==> src/rtl/conv_seq_pkg.sv <==
// conv_seq_pkg: shared FSM states, window geometry and sizing helpers for the
// 3x3 convolution frame sequencer.
package conv_seq_pkg;
  typedef enum logic [1:0] {IDLE, RUN, DRAIN, DONE} state_t;
  localparam int WIN_ELEMS = 9;
  function automatic int n_out(input int w, input int h);
    return (h - 2) * (w - 2);
  endfunction
  function automatic int beat_w(input int dw);
    return 2 * WIN_ELEMS * dw;
  endfunction
endpackage

==> src/rtl/conv_result_fifo.sv <==
// conv_result_fifo: synchronous first-word-fall-through FIFO with occupancy count;
// the head entry is visible on dout_o whenever valid_o is high.
module conv_result_fifo #(
  parameter int WIDTH = 21,
  parameter int DEPTH = 4
) (
  input  logic                             aclk,
  input  logic                             aresetn,
  input  logic                             push_i,
  input  logic [WIDTH-1:0]                 din_i,
  input  logic                             pop_i,
  output logic [WIDTH-1:0]                 dout_o,
  output logic                             valid_o,
  output logic [$clog2(DEPTH+1)-1:0]       count_o
);
  localparam int AW = $clog2(DEPTH);
  localparam int CW = $clog2(DEPTH + 1);
  logic [DEPTH-1:0][WIDTH-1:0] mem_q;
  logic [AW-1:0] wr_q, rd_q;
  logic [CW-1:0] cnt_q;
  logic do_pop;
  assign valid_o = cnt_q != '0;
  assign do_pop = pop_i && valid_o;
  assign dout_o = valid_o ? mem_q[rd_q] : '0;
  assign count_o = cnt_q;
  always_ff @(posedge aclk)
    if (!aresetn) begin
      wr_q <= '0;
      rd_q <= '0;
      cnt_q <= '0;
    end else begin
      if (push_i) begin
        mem_q[wr_q] <= din_i;
        wr_q <= wr_q + 1'b1;
      end
      if (do_pop) rd_q <= rd_q + 1'b1;
      cnt_q <= (push_i && !do_pop) ? cnt_q + 1'b1 : (!push_i && do_pop) ? cnt_q - 1'b1 : cnt_q;
    end
  // Upstream credit accounting must make this unreachable.
  assert property (@(posedge aclk) disable iff (!aresetn) !(push_i && cnt_q == CW'(DEPTH)));
endmodule

==> src/rtl/conv3x3_frame_sequencer.sv <==
// conv3x3_frame_sequencer: streams a raster frame through two line buffers, issues one
// patch+kernel beat per unpadded 3x3 window and collects engine results into an output FIFO.
module conv3x3_frame_sequencer
  import conv_seq_pkg::*;
#(
  parameter int DATA_WIDTH = 8,
  parameter int OUT_WIDTH  = 20,
  parameter int IMG_W      = 8,
  parameter int IMG_H      = 8,
  parameter int ENGINE_LAT = 4,
  parameter int FIFO_DEPTH = 4
) (
  input  logic                              aclk,
  input  logic                              aresetn,
  input  logic [WIN_ELEMS*DATA_WIDTH-1:0]   cfg_kernel,
  input  logic                              cfg_load,
  input  logic                              start,
  input  logic [DATA_WIDTH-1:0]             s_pix_tdata,
  input  logic                              s_pix_tvalid,
  output logic                              s_pix_tready,
  output logic [beat_w(DATA_WIDTH)-1:0]     eng_tdata,
  output logic                              eng_tvalid,
  input  logic [OUT_WIDTH-1:0]              eng_result,
  output logic [OUT_WIDTH-1:0]              m_axis_tdata,
  output logic                              m_axis_tvalid,
  input  logic                              m_axis_tready,
  output logic                              m_axis_tlast,
  output logic                              busy,
  output logic                              done
);
  localparam int NO = n_out(IMG_W, IMG_H);
  localparam int CW = $clog2(IMG_W);
  localparam int RW = $clog2(IMG_H);
  localparam int NW = $clog2(NO + 1);
  localparam int FW = $clog2(FIFO_DEPTH + 1);
  state_t state_q, state_d;
  logic [WIN_ELEMS*DATA_WIDTH-1:0] kernel_q;
  logic [WIN_ELEMS-1:0][DATA_WIDTH-1:0] win_q, win_d;
  logic [IMG_W-1:0][DATA_WIDTH-1:0] lb0_q, lb1_q;
  logic [CW-1:0] col_q;
  logic [RW-1:0] row_q;
  logic [NW-1:0] res_q;
  logic [ENGINE_LAT-1:0] infl_q;
  logic [FW-1:0] fifo_cnt;
  logic acc, issue, col_end, last_pix, push, drained;
  assign col_end = col_q == CW'(IMG_W - 1);
  // Every issued-but-unpopped result owns a FIFO slot, so the engine can never overrun it.
  assign s_pix_tready = state_q == RUN && int'(fifo_cnt) + $countones(infl_q) < FIFO_DEPTH;
  assign acc = s_pix_tvalid && s_pix_tready;
  assign issue = acc && row_q >= RW'(2) && col_q >= CW'(2);
  assign last_pix = acc && col_end && row_q == RW'(IMG_H - 1);
  assign push = infl_q[ENGINE_LAT-1];
  assign drained = infl_q == '0 && fifo_cnt == '0;
  // New column enters on the right: two rows back, one row back, current pixel.
  assign win_d = {s_pix_tdata, win_q[8:7], lb0_q[IMG_W-1], win_q[5:4], lb1_q[IMG_W-1], win_q[2:1]};
  assign eng_tdata = {kernel_q, win_q};
  assign eng_tvalid = infl_q[0];
  assign busy = state_q != IDLE;
  assign done = state_q == DONE;
  always_comb begin
    state_d = state_q;
    unique case (state_q)
      IDLE:  if (start) state_d = RUN;
      RUN:   if (last_pix) state_d = DRAIN;
      DRAIN: if (drained) state_d = DONE;
      DONE:  state_d = IDLE;
    endcase
  end
  always_ff @(posedge aclk)
    if (!aresetn) begin
      state_q <= IDLE;
      kernel_q <= '0;
      win_q <= '0;
      lb0_q <= '0;
      lb1_q <= '0;
      col_q <= '0;
      row_q <= '0;
      res_q <= '0;
      infl_q <= '0;
    end else begin
      state_q <= state_d;
      if (state_q == IDLE && cfg_load) kernel_q <= cfg_kernel;
      if (state_q == IDLE && start) begin
        col_q <= '0;
        row_q <= '0;
        res_q <= '0;
      end else if (acc) begin
        col_q <= col_end ? '0 : col_q + 1'b1;
        if (col_end) row_q <= row_q + 1'b1;
      end
      if (acc) begin
        win_q <= win_d;
        lb0_q <= {lb0_q[IMG_W-2:0], s_pix_tdata};
        lb1_q <= {lb1_q[IMG_W-2:0], lb0_q[IMG_W-1]};
      end
      infl_q <= ENGINE_LAT'({infl_q, issue});
      if (push) res_q <= res_q + 1'b1;
    end
  conv_result_fifo #(.WIDTH(OUT_WIDTH + 1), .DEPTH(FIFO_DEPTH)) u_fifo (
    .aclk    (aclk),
    .aresetn (aresetn),
    .push_i  (push),
    .din_i   ({res_q == NW'(NO - 1), eng_result}),
    .pop_i   (m_axis_tready),
    .dout_o  ({m_axis_tlast, m_axis_tdata}),
    .valid_o (m_axis_tvalid),
    .count_o (fifo_cnt)
  );
endmodule

==> config.mk <==
export PLATFORM = asap7
export DESIGN_NAME = conv3x3_frame_sequencer
export DESIGN_NICKNAME = d
export VERILOG_FILES = /design/src/rtl/conv_seq_pkg.sv /design/src/rtl/conv_result_fifo.sv /design/src/rtl/conv3x3_frame_sequencer.sv
export SDC_FILE = /design/constraint.sdc
export NUM_CORES = 1
export LEC_CHECK = 0
export ABC_CLOCK_PERIOD_IN_PS = 250
export BUFFER_PORTS_ARGS = -buffer_cell BUFx2_ASAP7_75t_R
export CORE_UTILIZATION = 57
export CORNER = BC
export DETAILED_ROUTE_END_ITERATION = 8
export MAX_ROUTING_LAYER = M5
export PLACE_DENSITY = 0.82
export SYNTH_ARGS = -nofsm -noshare
export SYNTH_HDL_FRONTEND = slang
export SYNTH_SLANG_ARGS = --single-unit
==> constraint.sdc <==
# times in ps, capacitances in fF
create_clock -name aclk -period 250 [get_ports aclk]
set_input_delay 50 -clock aclk [delete_from_list [all_inputs] [get_ports aclk]]
set_output_delay 50 -clock aclk [all_outputs]
set_load 0.5 [all_outputs]
==> asap7_excerpts/config.mk <==
# Excerpt of asap7/config.mk
# The design's config.mk overrides what is set with ?=.
export DONT_USE_CELLS          = *x1p*_ASAP7* *xp*_ASAP7*
export DONT_USE_CELLS          += SDF* ICG*
export MIN_ROUTING_LAYER       ?= M2
export MIN_CLK_ROUTING_LAYER   ?= M4
export MAX_ROUTING_LAYER       ?= M7
==> asap7_excerpts/tech.lef <==
# Excerpt of asap7/lef/asap7_tech_1x_201209.lef
LAYER M2
  TYPE ROUTING ;
  DIRECTION HORIZONTAL ;
  WIDTH 0.018 ;
  PITCH 0.045 0.036 ;
END M2
LAYER M3
  TYPE ROUTING ;
  DIRECTION VERTICAL ;
  PITCH 0.036 ;
  WIDTH 0.018 ;
END M3
LAYER M4
  TYPE ROUTING ;
  DIRECTION HORIZONTAL ;
  PITCH 0.048 ;
  WIDTH 0.024 ;
END M4
LAYER M5
  TYPE ROUTING ;
  DIRECTION VERTICAL ;
  PITCH 0.048 ;
  WIDTH 0.024 ;
END M5
LAYER M6
  TYPE ROUTING ;
  DIRECTION HORIZONTAL ;
  PITCH 0.064 ;
  WIDTH 0.032 ;
END M6
LAYER M7
  TYPE ROUTING ;
  DIRECTION VERTICAL ;
  PITCH 0.064 ;
  WIDTH 0.032 ;
  TYPE ROUTING ;
  DIRECTION VERTICAL ;
END M7
# Excerpt of asap7/lef/asap7sc7p5t_28_R_1x_220121a.lef
SITE asap7sc7p5t
  CLASS CORE ;
  SIZE 0.054 BY 0.270 ;
END asap7sc7p5t
==> asap7_excerpts/setRC.tcl <==
# Excerpt of asap7/setRC.tcl
# kohm/um and fF/um, for estimates until the routed wires are extracted.
set_layer_rc -layer M2 -resistance 4.62311E-02 -capacitance 1.84542E-01
set_layer_rc -layer M3 -resistance 3.63251E-02 -capacitance 1.53955E-01
set_layer_rc -layer M4 -resistance 2.03083E-02 -capacitance 1.89434E-01
set_layer_rc -layer M5 -resistance 1.93005E-02 -capacitance 1.71593E-01
set_layer_rc -layer M6 -resistance 1.18619E-02 -capacitance 1.76146E-01
set_layer_rc -layer M7 -resistance 1.25311E-02 -capacitance 1.47030E-01
set_wire_rc -signal -resistance 3.23151E-02 -capacitance 1.73323E-01
set_wire_rc -clock -resistance 5.13971E-02 -capacitance 1.44549E-01
==> asap7_excerpts/cells.lib <==
/* Parts of the Liberty data used for synthesis and timing (excerpt, values as in the source).
   Cells: for some kinds of gate, the type with the most total area after synthesis of the first
   run. Some cells of the worst setup path after layout of the first run are included. Some of that
   path's arcs have their delay table, with only the index points near the path's slews and loads.
   Of an arc's conditions, only those that set its delay on the path are kept. Units and nominal
   conditions, the same in each file, are given once. Other cells, attributes and tables are
   omitted. */
/* asap7/lib/NLDM/asap7sc7p5t_AO_RVT_FF_nldm_211120.lib.gz */
library (asap7sc7p5t_AO_RVT_FF_nldm_211120) {
  delay_model : table_lookup;
  capacitive_load_unit (1,ff);
  leakage_power_unit : "1pW";
  time_unit : "1ps";
  voltage_unit : "1V";
  nom_temperature : 0;
  nom_voltage : 0.77;
  operating_conditions (PVT_0P77V_0C) {
    process : 1;
    temperature : 0;
    voltage : 0.77;
  }
  lu_table_template (delay_template_7x7_x1) {
    variable_1 : input_net_transition;
    variable_2 : total_output_net_capacitance;
  }
  cell (AO21x2_ASAP7_75t_R) {
    area : 0.10206;
    pin (Y) {
      direction : output;
      function : "(A1 * A2) + (B)";
      timing () {
        related_pin : "B";
        timing_sense : positive_unate;
        timing_type : combinational;
        when : "(!A1 * A2)";
        cell_fall (delay_template_7x7_x1) {
          index_1 ("5, 10");
          index_2 ("1.44, 2.88, 5.76");
          values ( \
            "18.1785, 20.662, 24.7912", \
            "19.3055, 21.7976, 25.9234" \
          );
        }
      }
    }
    pin (A1) {
      direction : input;
      capacitance : 0.619635;
      rise_capacitance : 0.619635;
      fall_capacitance : 0.612907;
    }
    pin (A2) {
      direction : input;
      capacitance : 0.635558;
      rise_capacitance : 0.635482;
      fall_capacitance : 0.635558;
    }
    pin (B) {
      direction : input;
      capacitance : 0.635811;
      rise_capacitance : 0.628616;
      fall_capacitance : 0.635811;
    }
  }
}
/* asap7/lib/NLDM/asap7sc7p5t_INVBUF_RVT_FF_nldm_220122.lib.gz */
library (asap7sc7p5t_INVBUF_RVT_FF_nldm_211120) {
  lu_table_template (delay_template_7x7_x1) {
    variable_1 : input_net_transition;
    variable_2 : total_output_net_capacitance;
  }
  cell (BUFx3_ASAP7_75t_R) {
    area : 0.08748;
    pin (Y) {
      direction : output;
      function : "A";
      timing () {
        related_pin : "A";
        timing_sense : positive_unate;
        timing_type : combinational;
        cell_fall (delay_template_7x7_x1) {
          index_1 ("5, 10");
          index_2 ("1.44, 2.88");
          values ( \
            "12.1753, 13.7857", \
            "13.7892, 15.4008" \
          );
        }
      }
    }
    pin (A) {
      direction : input;
      capacitance : 0.693513;
      rise_capacitance : 0.693366;
      fall_capacitance : 0.693513;
    }
  }
  cell (INVx1_ASAP7_75t_R) {
    area : 0.04374;
    leakage_power () {
      value : 32.6162;
    }
    pin (Y) {
      direction : output;
      function : "!A";
    }
    pin (A) {
      direction : input;
      capacitance : 0.683716;
      rise_capacitance : 0.683678;
      fall_capacitance : 0.683716;
    }
  }
}
/* asap7/lib/NLDM/asap7sc7p5t_OA_RVT_FF_nldm_211120.lib.gz */
library (asap7sc7p5t_OA_RVT_FF_nldm_211120) {
  cell (OA21x2_ASAP7_75t_R) {
    area : 0.10206;
    leakage_power () {
      value : 118.393;
    }
    pin (Y) {
      direction : output;
      function : "(A1 * B) + (A2 * B)";
    }
    pin (A1) {
      direction : input;
      capacitance : 0.618357;
      rise_capacitance : 0.61012;
      fall_capacitance : 0.618357;
    }
    pin (A2) {
      direction : input;
      capacitance : 0.64849;
      rise_capacitance : 0.64849;
      fall_capacitance : 0.648421;
    }
    pin (B) {
      direction : input;
      capacitance : 0.636321;
      rise_capacitance : 0.636321;
      fall_capacitance : 0.629252;
    }
  }
}
/* asap7/lib/NLDM/asap7sc7p5t_SIMPLE_RVT_FF_nldm_211120.lib.gz */
library (asap7sc7p5t_SIMPLE_RVT_FF_nldm_250407) {
  lu_table_template (delay_template_7x7) {
    variable_1 : input_net_transition;
    variable_2 : total_output_net_capacitance;
  }
  cell (FAx1_ASAP7_75t_R) {
    area : 0.20412;
    pin (CON) {
      direction : output;
      function : "(!A * !B) + (!A * !CI) + (!B * !CI)";
      timing () {
        related_pin : "B";
        timing_sense : negative_unate;
        timing_type : combinational;
        when : "(!A * CI)";
        cell_rise (delay_template_7x7) {
          index_1 ("10, 20, 40");
          index_2 ("1.44, 2.88");
          values ( \
            "20.2073, 27.7432", \
            "23.1567, 30.7468", \
            "29.095, 36.9912" \
          );
        }
      }
    }
    pin (SN) {
      direction : output;
      function : "(A * B * !CI) + (A * !B * CI) + (!A * B * CI) + (!A * !B * !CI)";
    }
    pin (A) {
      direction : input;
      capacitance : 2.04328;
      rise_capacitance : 2.04328;
      fall_capacitance : 2.0414;
    }
    pin (B) {
      direction : input;
      capacitance : 2.24198;
      rise_capacitance : 2.23871;
      fall_capacitance : 2.24198;
    }
    pin (CI) {
      direction : input;
      capacitance : 1.65129;
      rise_capacitance : 1.64904;
      fall_capacitance : 1.65129;
    }
  }
}
/* asap7/lib/NLDM/asap7sc7p5t_SEQ_RVT_FF_nldm_220123.lib */
library (asap7sc7p5t_SEQ_RVT_FF_nldm_220123) {
  lu_table_template (delay_template_7x7) {
    variable_1 : input_net_transition;
    variable_2 : total_output_net_capacitance;
  }
  cell (DFFHQNx1_ASAP7_75t_R) {
    area : 0.2916;
    leakage_power () {
      value : 150.698;
    }
    pin (QN) {
      direction : output;
      function : "IQN";
      timing () {
        related_pin : "CLK";
        timing_sense : non_unate;
        timing_type : rising_edge;
        cell_rise (delay_template_7x7) {
          index_1 ("5, 10, 20");
          index_2 ("1.44, 2.88");
          values ( \
            "37.0862, 42.5329", \
            "38.6193, 44.0722", \
            "41.225, 46.6707" \
          );
        }
      }
    }
    pin (CLK) {
      direction : input;
      capacitance : 0.52201;
      rise_capacitance : 0.517449;
      fall_capacitance : 0.52201;
    }
    pin (D) {
      direction : input;
      capacitance : 0.62135;
      rise_capacitance : 0.62135;
      fall_capacitance : 0.619256;
    }
    ff (IQN,IQNN) {
      clocked_on : "CLK";
      next_state : "!D";
    }
  }
}
The excerpt's cells in the synthesized netlist of the first run
- cells by type (cell ; count ; total area (µm²)):
    DFFHQNx1 ; 333 ; 97.103
    OA21x2 ; 351 ; 35.823
    INVx1 ; 289 ; 12.641
    BUFx3 ; 20 ; 1.750
    FAx1 ; 2 ; 0.408
    AO21x2 ; 1 ; 0.102
    other types (25) ; 613 ; 57.518
    total ; 1609 ; 205.345

Cell delays on the worst setup path of the routed design of the first run
Extracted parasitics: loads include the wires, and delays are computed at the effective capacitance, not at the whole load.
- path type: register to output
- launch clock arrival: 70.7 ps
- arc by arc (cell ; timing arc ; edge in and out ; wire delay to the input (ps) ; slew at the input (ps) ; load capacitance (fF) ; arc delay (ps) ; arrival at the output (ps)):
    DFFHQNx1 ; CLK->QN ; rise->rise ; 0.0 ; 11.8 ; 2.10 ; 41.5 ; 112.2
    INVx2 ; A->Y ; rise->fall ; 0.1 ; 21.5 ; 2.99 ; 10.1 ; 122.5
    FAx1 ; B->CON ; fall->rise ; 0.2 ; 12.7 ; 1.45 ; 21.0 ; 143.7
    FAx1 ; CON->SN ; rise->fall ; 0.0 ; 31.6 ; 0.79 ; 13.0 ; 156.7
    MAJx2 ; A->Y ; fall->fall ; 0.1 ; 20.6 ; 0.78 ; 22.3 ; 179.0
    AO21x2 ; B->Y ; fall->fall ; 0.1 ; 7.2 ; 2.84 ; 21.0 ; 200.1
    NAND2x2 ; A->Y ; fall->rise ; 0.1 ; 11.9 ; 2.35 ; 11.2 ; 211.4
    INVx2 ; A->Y ; rise->fall ; 0.2 ; 13.0 ; 0.76 ; 4.9 ; 216.5
    BUFx3 ; A->Y ; fall->fall ; 0.0 ; 5.2 ; 1.36 ; 12.1 ; 228.7
- arrival time: 228.8 ps
- required time: 200.0 ps
- setup slack: -28.8 ps

==> run summary, run 1 <==
HPWL after detailed placement - 2562 µm
fin crit share - 111.5%
Leakage Power - 161.3 nW
Max FO, Critical Path - 2
clock sink count - 333
core footprint - 358.2 µm²
Hold WS - 5.734 ps
Hold Vio Cnt, Final - 0
RSZ-0062 raised after global routing - yes
Worst Setup SP - infl_q[1]
max_slew headroom - 50.20%
antenna violation net count after detailed routing - 0
PwrDens - 23830 nW/µm²
status - finished, violations left
Post-Syn Area - 205.3 µm²
Synth async-reset ratio - 0%
Worst Path Required - 200 ps
H-tree Lvls - 2
Final min period - 278.8 ps
Initial Util - 57.32%
Yosys reg bits - 333
Max Slew Vio Count - 0
top_reg_cell synth - DFFHQNx1
Fmax - 3.586 GHz
failing checks - negative setup slack
M4 wire len - 442 µm
crit path capture type - output port
nets - 2025
CTS Buf Count - 39
unique cell type count in the Yosys netlist - 31
grt ovf - 0
Fill cells - 1625
critical setup path kind - register to output port
maxcap violations - 0
# IOs - 276
share of cells above drive strength 1 - 52.34%
Avg WL per Cell - 1.952 µm
drt first pass iters - 4
routed wl M3 - 1943 µm
vias in the first global route - 13830
syn_area_per_cell - 0.1276 µm²
post-route M2 wirelength - 1518 µm
most frequent cells in the layout - 358 x BUFx2, 351 x OA21x2, 329 x DFFHQNx1, 284 x INVx1, 141 x AO21x1
RR Startpoint - infl_q[1]
PnR worst setup slack - -28.83 ps
worst-case clock buffer depth - 3
First DRT Iteration DRCs - 385
post-synthesis sequential area ratio - 47.29%
Vias/cell - 6.953
Worst Path Arrival - 229 ps
skew final - 4.516 ps
largest net degree at the start of global routing - 90
Die H - 20.98 µm
Post-Place Worst Slack - 2.999 ps
Critical Path Source Type - register
worst hold path type - input port to register
# DRC - 0
Post-Synthesis Net Count - 1717
global-route wire length before repair - 6495 µm
vias post-DR - 14500
CTS tree - done
final setup fails - 46
clock root cell - BUFx4
die width - 20.98 µm
# diodes - 0
Die Footprint - 440.2 µm²
Reg clk slew, reported paths - 12 ps
row count - 70
Area growth, synth to finish - 18.83%
hold path start - s_pix_tdata[6]
Routed WL - 4069 µm
RD Place Congestion - 0.6219
Post-Route Utilization - 68.12%
most common cell after layout, fill and taps aside - BUFx2
Clock Latency Late Sink - 71 ps
VDD IR max - 7379 µV
port buffer count - 275
Worst-Margin Slew - 159.4 ps
gr usage total - 14.36%
Ys Warns - 1
Mapped Cells - 1609
## metal layers
| metal | track usage, % | vias to the layer above | share of wire (%) |
|---|---|---|---|
| M2 | 24.45 | 7671 | 37 |
| M6 | - | 0 | 0 |
| M7 | - | - | 0 |
| M5 | 2.924 | 0 | 4.0 |
| M4 | 4.495 | 209 | 11 |
| M1 | - | 5797 | - |
| M3 | 22.10 | 821 | 48 |
## state kept, by name, indices dropped and copies added, names as in the netlist
register / flops
res_q: 6
lb1_q: 64
lb0_q: 64
u_fifo.count_o: 3
kernel_q: 72
state_q: 2
row_q: 3
u_fifo.rd_q: 2
eng_tdata: 24
infl_q: 4
u_fifo.mem_q: 84
col_q: 3
u_fifo.wr_q: 2
## where the power goes
group	internal, W	leakage, nW	total [W]	switching [W]
logic	0.00101	101	0.00170	0.000694
clock network	0.00106	9.08	0.00178	0.000720
registers	0.00226	51.7	0.00233	0.0000678
total	0.00433	161	0.00582	0.00148
## metrics by stage
stage               power, W  instance area (µm²)  setup TNS (ps)  cells
CTS                 0.005759                240.8          -421.6   2069
global placement    0.003790                220.3               0   1889
detailed placement  0.003803                220.3               0   1889
floorplan           0.003462                205.3               0   1609
global route        0.005967                244.0           -1004   2085
finish              0.005815                244.0          -457.6   2085
## path summary, 6_finish.rpt
kind | end | slack [ps] | cells after the start
worst max-delay path | s_pix_tready | -29 | 7
worst min-delay path | lb0_q[6] | 6 | 3
worst max register to register | lb0_q[23] | -4 | 10
worst min register to register | infl_q[3] | 42 | 1
## area by class of cell
cell class	instances	area, µm²	area share (%)
sequential	333	97.16	39.82
clock inverter	1	0.07290	0.02988
clock buffer	68	10.59	4.338
tap	140	4.082	1.673
inverter	289	12.73	5.216
multi-input combinational	818	82.09	33.64
timing repair buffer	436	37.30	15.28
## synthesized netlist by cell type (3+ instances only)
master    count  share of area [%]
DFFHQNx1    333                 47
BUFx4f        5               0.28
BUFx2       133                4.7
INVx1       289                6.2
OA211x2     121                6.9
BUFx6f       12               0.85
NAND2x1      69                2.9
OR3x1         5               0.21
NOR2x1       71                3.0
XOR2x2        4               0.31
BUFx3        20               0.85
AO21x1      141                6.0
OR4x1         4               0.20
AND4x1        6               0.30
AND3x1        7               0.30
OA21x2      351                 17
AND2x2       15               0.64
OR2x2         3               0.13
OAI21x1       3               0.17
XNOR2x2       4               0.31
## worst max-delay path, cell delays in order, from the launching register on
cell,delay (ps)
DFFHQNx1,42
INVx2,10
FAx1,34
MAJx2,22
AO21x2,21
NAND2x2,11
INVx2,5
BUFx3,12
## kinds of logic after synthesis
| group | count (synthesis) | share of synthesized area, % |
|---|---|---|
| AOI/OAI and AO/OA | 621 | 30.82 |
| and+or+nand+nor | 185 | 8.144 |
| buffers and inverters | 459 | 12.87 |
| xor gates and xnor gates | 8 | 0.6248 |
| adders and majority gates | 3 | 0.2627 |
| DFF | 333 | 47.29 |
## repair_timing
action,CTS,global route
cloned,9,5
setup buffers,10,8
endpoints found under the setup margin,23,162
hold buffers,92,4
endpoints found under the hold margin,152,4
pin swaps,10,11
gates resized for setup,55,19
Note: power is estimated with default switching activity, not from simulation.
==> inputs of run 2 (changes only) <==
--- a/config.mk
+++ b/config.mk
@@ -5,6 +5,7 @@
 export SDC_FILE = /design/constraint.sdc
 export NUM_CORES = 1
 export LEC_CHECK = 0
+export ABC_AREA = 1
 export ABC_CLOCK_PERIOD_IN_PS = 250
 export BUFFER_PORTS_ARGS = -buffer_cell BUFx2_ASAP7_75t_R
 export CORE_UTILIZATION = 57
==> run 2 against run 1 <==
Effect of this change:
- the flow still finishes with violations (negative setup slack)
- synthesized area shrank 1.6%
- first-iteration DRC count down 9.1%
- sequential share of layout area shrank 0.83 points
- clock power down 13%
- non-clock buffer count decreased by 9
- wire length increased by 2.1%
- final cell count is 2.6% lower
- clock skew increased by 0.27 ps
- worst setup slack got worse by 2.1 ps
- highest routed layer unchanged
==> run summary, run 2 <==
Final min period - 280.9 ps
share of cells above drive strength 1 - 32.59%
r2r endpoint - lb1_q[16]
Routed WL - 4153 µm
Worst-Margin Slew - 233.6 ps
most common cell after layout, fill and taps aside - DFFHQNx1
grt ovf - 0
Synth top area share - 48.06%
HPWL after detailed placement - 2514 µm
Reg clk slew, reported paths - 13 ps
most frequent cells in the layout - 330 x DFFHQNx1, 314 x AO21x1, 289 x BUFx2, 231 x INVx1, 172 x AOI21x1
Worst Path Arrival - 231 ps
failing checks - negative setup slack
Synth area leaders - DFFHQNx1 48%, AO21x1 14%, AOI21x1 9.9%, INVx1 5.2%, NOR2x1 4.8%
Post-Syn Area - 202.1 µm²
post-route cell area - 249.2 µm²
top_reg_cell synth - DFFHQNx1
global-route wire length before repair - 6593 µm
Vias/cell - 6.864
Pwr Total - 0.005924 W
Area growth, synth to finish - 23.32%
hold depth - 4
post-synthesis sequential area ratio - 48.06%
Post-Synthesis Net Count - 1670
worst-case clock buffer depth - 3
H-tree Lvls - 2
RSZ-0062 raised after global routing - yes
critical setup path kind - register to output port
Regs by FF count - u_fifo.mem_q x84, kernel_q x72
clock root cell - BUFx4
PwrDens - 23770 nW/µm²
Max FO, Critical Path - 2
port buffer count - 275
Synth async-reset ratio - 0%
unique cell type count in the Yosys netlist - 28
final setup fails - 182
die width - 20.83 µm
hold path start - s_pix_tdata[3]
nets - 1982
RD Place Congestion - 0.5945
Clock Latency Late Sink - 70 ps
Ys Warns - 1
core footprint - 350.1 µm²
# diodes - 0
CTS Buf Count - 38
max reg flops - 84
Most flops, register - u_fifo.mem_q
reg-to-reg setup timing slack - -25 ps
Die H - 20.83 µm
largest net degree at the start of global routing - 133
gr usage total - 14.80%
top-count cell post-synth - DFFHQNx1
VDD IR max - 7718 µV
Avg WL per Cell - 2.045 µm
Yosys reg bits - 333
Initial Util - 57.72%
CTS tree - done
Critical Path Source Type - register
crit path capture type - output port
max_slew headroom - 27.01%
status - finished, violations left
drt first pass iters - 4
vias in the first global route - 13540
Hold WS - 5.720 ps
maxcap violations - 0
worst hold path type - input port to register
Worst Hold End - lb0_q[3]
skew final - 4.786 ps
Max Slew Vio Count - 0
# DRC - 0
PnR worst setup slack - -30.88 ps
row count - 69
Fmax - 3.560 GHz
Die Footprint - 433.8 µm²
vias post-DR - 13940
Synth area leader - DFFHQNx1
Leakage Power - 165.1 nW
RR Startpoint - infl_q[1]
Post-Route Utilization - 71.18%
antenna violation net count after detailed routing - 0
Hold Vio Cnt, Final - 0
fin crit share - 112.4%
Area after DPL - 218.9 µm²
# IOs - 276
Mapped Cells - 1562
top cells by count, synth - 333 x DFFHQNx1, 314 x AO21x1, 240 x INVx1
clock sink count - 333
Worst Reg-to-Reg Cells - 14
First DRT Iteration DRCs - 350
Worst Path Required - 200 ps
syn_area_per_cell - 0.1294 µm²
run 2: changes by cell type after synthesis, sizes merged, moves of 20 or more:
cell   previous run  this run
AO21            142       314
AOI21             1       172
OA211           121        73
OA21            351        12
NOR2             71       111
INV             289       242
NAND2            70        90
run 2: final cells by class:
class | count | area [µm²]
flip-flops and latches | 333 | 97.15
repair buffers | 427 | 45.31
inverters | 242 | 10.89
multi-input cells | 830 | 82.76
fillers | 1572 | 100.9
repair inverters | 2 | 0.3353
well taps | 138 | 4.024
clock buffers | 59 | 8.719
run 2: repair_timing:
item                                    CTS  global route
endpoints found under the hold margin    89             0
pin swaps                                24            24
gates cloned                             43             4
hold buffers                             29             0
setup buffers                            41             7
resized for setup                       218            42
endpoints found under the setup margin  131           182
run 2: worst max-delay path, cell delays in order (launching register included):
cell      delay (ps)
DFFHQNx1          41
INVx2              9
FAx1              40
BUFx3             18
AOI21x1           10
OAI21x1           12
NAND2x2           11
INVx2              5
BUFx3             13
run 2: worst max-delay path by stage:
stage,startpoint,endpoint,slack [ps],depth (start not counted)
after global placement,infl_q[0],lb1_q[3],-0.07,9
after global routing,infl_q[1],s_pix_tready,-45,8
final,infl_q[1],s_pix_tready,-31,8
after detailed placement,infl_q[1],lb1_q[8],-7,9
after floorplan,infl_q[3],eng_tdata[1],7,10
after CTS,infl_q[3],s_pix_tready,-36,8
run 2: metal layers:
| layer | up-vias | share of wire [%] | global-route usage [%] | wire, µm |
|---|---|---|---|---|
| M3 | 772 | 49 | 23.47 | 2046 |
| M2 | 7316 | 36 | 25.08 | 1509 |
| M1 | 5624 | - | - | - |
| M6 | 0 | 0 | - | 0 |
| M5 | 0 | 4.8 | 3.496 | 199 |
| M4 | 229 | 9.5 | 3.354 | 396 |
| M7 | - | 0 | - | 0 |
run 2: logic make-up after synthesis:
group / count (synthesis) / synth area share (%)
AO/OA/AOI/OAI: 590 / 29.68
XOR/XNOR: 3 / 0.2381
adder cells (fa/ha/maj): 2 / 0.2020
buffers and inverters: 399 / 11.43
flip-flops: 333 / 48.06
AND/OR/NAND/NOR: 235 / 10.39
run 2: through the flow:
step / TNS (ps) / std cells / worst slack [ps]
6_report: -2865 / 2031 / -30.88
2_1_floorplan: 0 / 1562 / 6.575
3_3_place_gp: -0.06531 / 1859 / -0.06531
3_5_place_dp: -333.9 / 1859 / -6.947
4_1_cts: -2760 / 2029 / -35.60
5_1_grt: -5199 / 2031 / -45.36
run 2: where the power goes:
part           leakage (nW)  switching [W]  internal [W]
Combinational           106       0.000806      0.000999
Sequential             51.7       0.000173       0.00240
Clock                  7.26       0.000693      0.000852
Total                   165        0.00167       0.00425
==> inputs of run 3 (changes only) <==
--- a/config.mk
+++ b/config.mk
@@ -7,7 +7,7 @@
 export LEC_CHECK = 0
 export ABC_AREA = 1
 export ABC_CLOCK_PERIOD_IN_PS = 250
-export BUFFER_PORTS_ARGS = -buffer_cell BUFx2_ASAP7_75t_R
+export BUFFER_PORTS_ARGS = -buffer_cell BUFx4_ASAP7_75t_R
 export CORE_UTILIZATION = 57
 export CORNER = BC
 export DETAILED_ROUTE_END_ITERATION = 8
==> run 3 against run 2 <==
Effect of this change:
- the flow still finishes with violations (negative setup slack)
- count of clock-buffer cells in the layout is 5 higher
- maximum frequency is 0.57% higher
- final cell count hardly changed
- worst setup slack improved by 1.6 ps
- combinational power is 2% higher
- critical path type unchanged
==> run summary, run 3 (synthesis gave the netlist of run 2 again) <==
clock root cell - BUFx4
CTS Buf Count - 39
Reg power frac - 42.6%
# IOs - 276
routed wl M3 - 1976 µm
crit path capture type - output port
Die H - 20.83 µm
Avg WL per Cell - 2.002 µm
core footprint - 350.1 µm²
status - finished, violations left
die width - 20.83 µm
skew final - 5.680 ps
most common cell after layout, fill and taps aside - DFFHQNx1
Die Footprint - 433.8 µm²
RD Place Congestion - 0.6059
Clk network pwr share - 26.7%
critical setup path kind - register to output port
First DRT Iteration DRCs - 319
Worst-Margin Slew - 134.1 ps
Fmax - 3.581 GHz
largest net degree at the start of global routing - 82
antenna violation net count after detailed routing - 0
CTS tree - done
port buffer count - 275
post-route M2 wirelength - 1463 µm
nets - 1975
Final min period - 279.3 ps
fin crit share - 111.7%
# DRC - 0
final setup fails - 182
drt first pass iters - 4
Routed WL - 4063 µm
PwrDens - 23850 nW/µm²
Critical Path Source Type - register
Leakage Power - 164.9 nW
maxcap violations - 0
VDD IR max - 6815 µV
M4 wire len - 426 µm
vias in the first global route - 13320
Fill cells - 1671
Hold Vio Cnt, Final - 0
# diodes - 0
Max FO, Critical Path - 2
max reg flops - 84
max_slew headroom - 58.10%
Worst Path Required - 200 ps
global-route wire length before repair - 6287 µm
Clock Latency Late Sink - 70 ps
clock sink count - 333
failing checks - negative setup slack
Int Pwr - 0.004364 W
Pwr Total - 0.006028 W
gr usage total - 14.00%
Post-Route Utilization - 72.19%
Max Slew Vio Count - 0
HPWL after detailed placement - 2572 µm
Initial Util - 57.72%
combinational fraction of design power - 30.7%
H-tree Lvls - 2
Post-Place Worst Slack - -5.432 ps
Sw Pwr - 0.001664 W
PnR worst setup slack - -29.28 ps
Vias/cell - 6.839
Sw Ratio - 27.60%
worst hold path type - input port to register
Most flops, register - u_fifo.mem_q
row count - 69
Regs by FF count - u_fifo.mem_q x84, kernel_q x72
Reg clk slew, reported paths - 12 ps
RSZ-0062 raised after global routing - yes
worst-case clock buffer depth - 3
most frequent cells in the layout - 330 x DFFHQNx1, 314 x AO21x1, 259 x BUFx4, 232 x INVx1, 172 x AOI21x1
grt ovf - 0
Worst Path Arrival - 229 ps
vias post-DR - 13880
Area growth, synth to finish - 25.07%
share of cells above drive strength 1 - 32.42%
==> run 3: cell count changes in the layout (fill, tap and decap cells not counted), sizes merged <==
cell  before  now
INV      244  245
BUF      486  483
==> run 3: stage by stage <==
step	hold slack (ps)	std cells	instance area [µm²]	TNS [ps]
final	10.25	2029	252.7	-2498
after global routing	7.130	2029	252.7	-4785
after floorplan	34.31	1562	202.1	0
after global placement	35.04	1865	227.2	-2.762
after detailed placement	35.41	1865	227.2	-117.0
after CTS	0.4946	1996	246.3	-3288
==> run 3: path summary, 6_finish.rpt <==
kind	from	to	slack (ps)	cells after the start
worst max-delay path	infl_q[0]	s_pix_tready	-29	8
worst min register to register	lb0_q[52]	lb0_q[52]	35	1
worst min-delay path	s_pix_tdata[1]	lb0_q[1]	10	4
worst max register to register	infl_q[1]	lb1_q[21]	-23	14
==> run 3: layout make-up <==
type                            instances  area, µm²  area share (%)
Timing Repair Buffer                  419      48.51           19.19
Tap cell                              138      4.024           1.592
Sequential cell                       333      97.15           38.44
Inverter                              242      10.86           4.298
Clock buffer                           64      9.273           3.669
Multi-Input combinational cell        830      82.64           32.70
Timing Repair inverter                  2     0.2041         0.08077
Clock inverter                          1    0.07290         0.02885
==> run 3: per-layer routing <==
layer	global-route usage, %	part of all wire, %	vias up
M2	23.33	36	7288
M3	21.95	49	753
M1	-	-	5615
M7	-	0	-
M5	3.468	4.8	0
M4	3.768	10	221
M6	-	0	0
==> run 3: repair_timing <==
action / 4_1_cts / 5_1_grt
setup buffers: 23 / 17
endpoints found under the setup margin: 58 / 183
hold endpoints to repair: 67 / 8
resized for setup: 120 / 53
gates cloned: 17 / 14
pin swaps: 79 / 59
hold buffers: 26 / 3
==> run 3: critical path, stage by stage, from the launching register on <==
cell and delay [ps]:
DFFHQNx1 41, INVx2 10, FAx1 40, BUFx3 18
AOI21x1 10, OAI21x1 12, NAND2x2 11, INVx2 6
BUFx6f 12
==> run 3: power groups by stage <==
stage	clock, W	combinational (W)	sequential [W]
after global routing	0.00169	0.00193	0.00258
final	0.00161	0.00185	0.00257
after detailed placement	0	0.00156	0.00264
after floorplan	0	0.00108	0.00261
after global placement	0	0.00155	0.00264
after CTS	0.00162	0.00175	0.00257
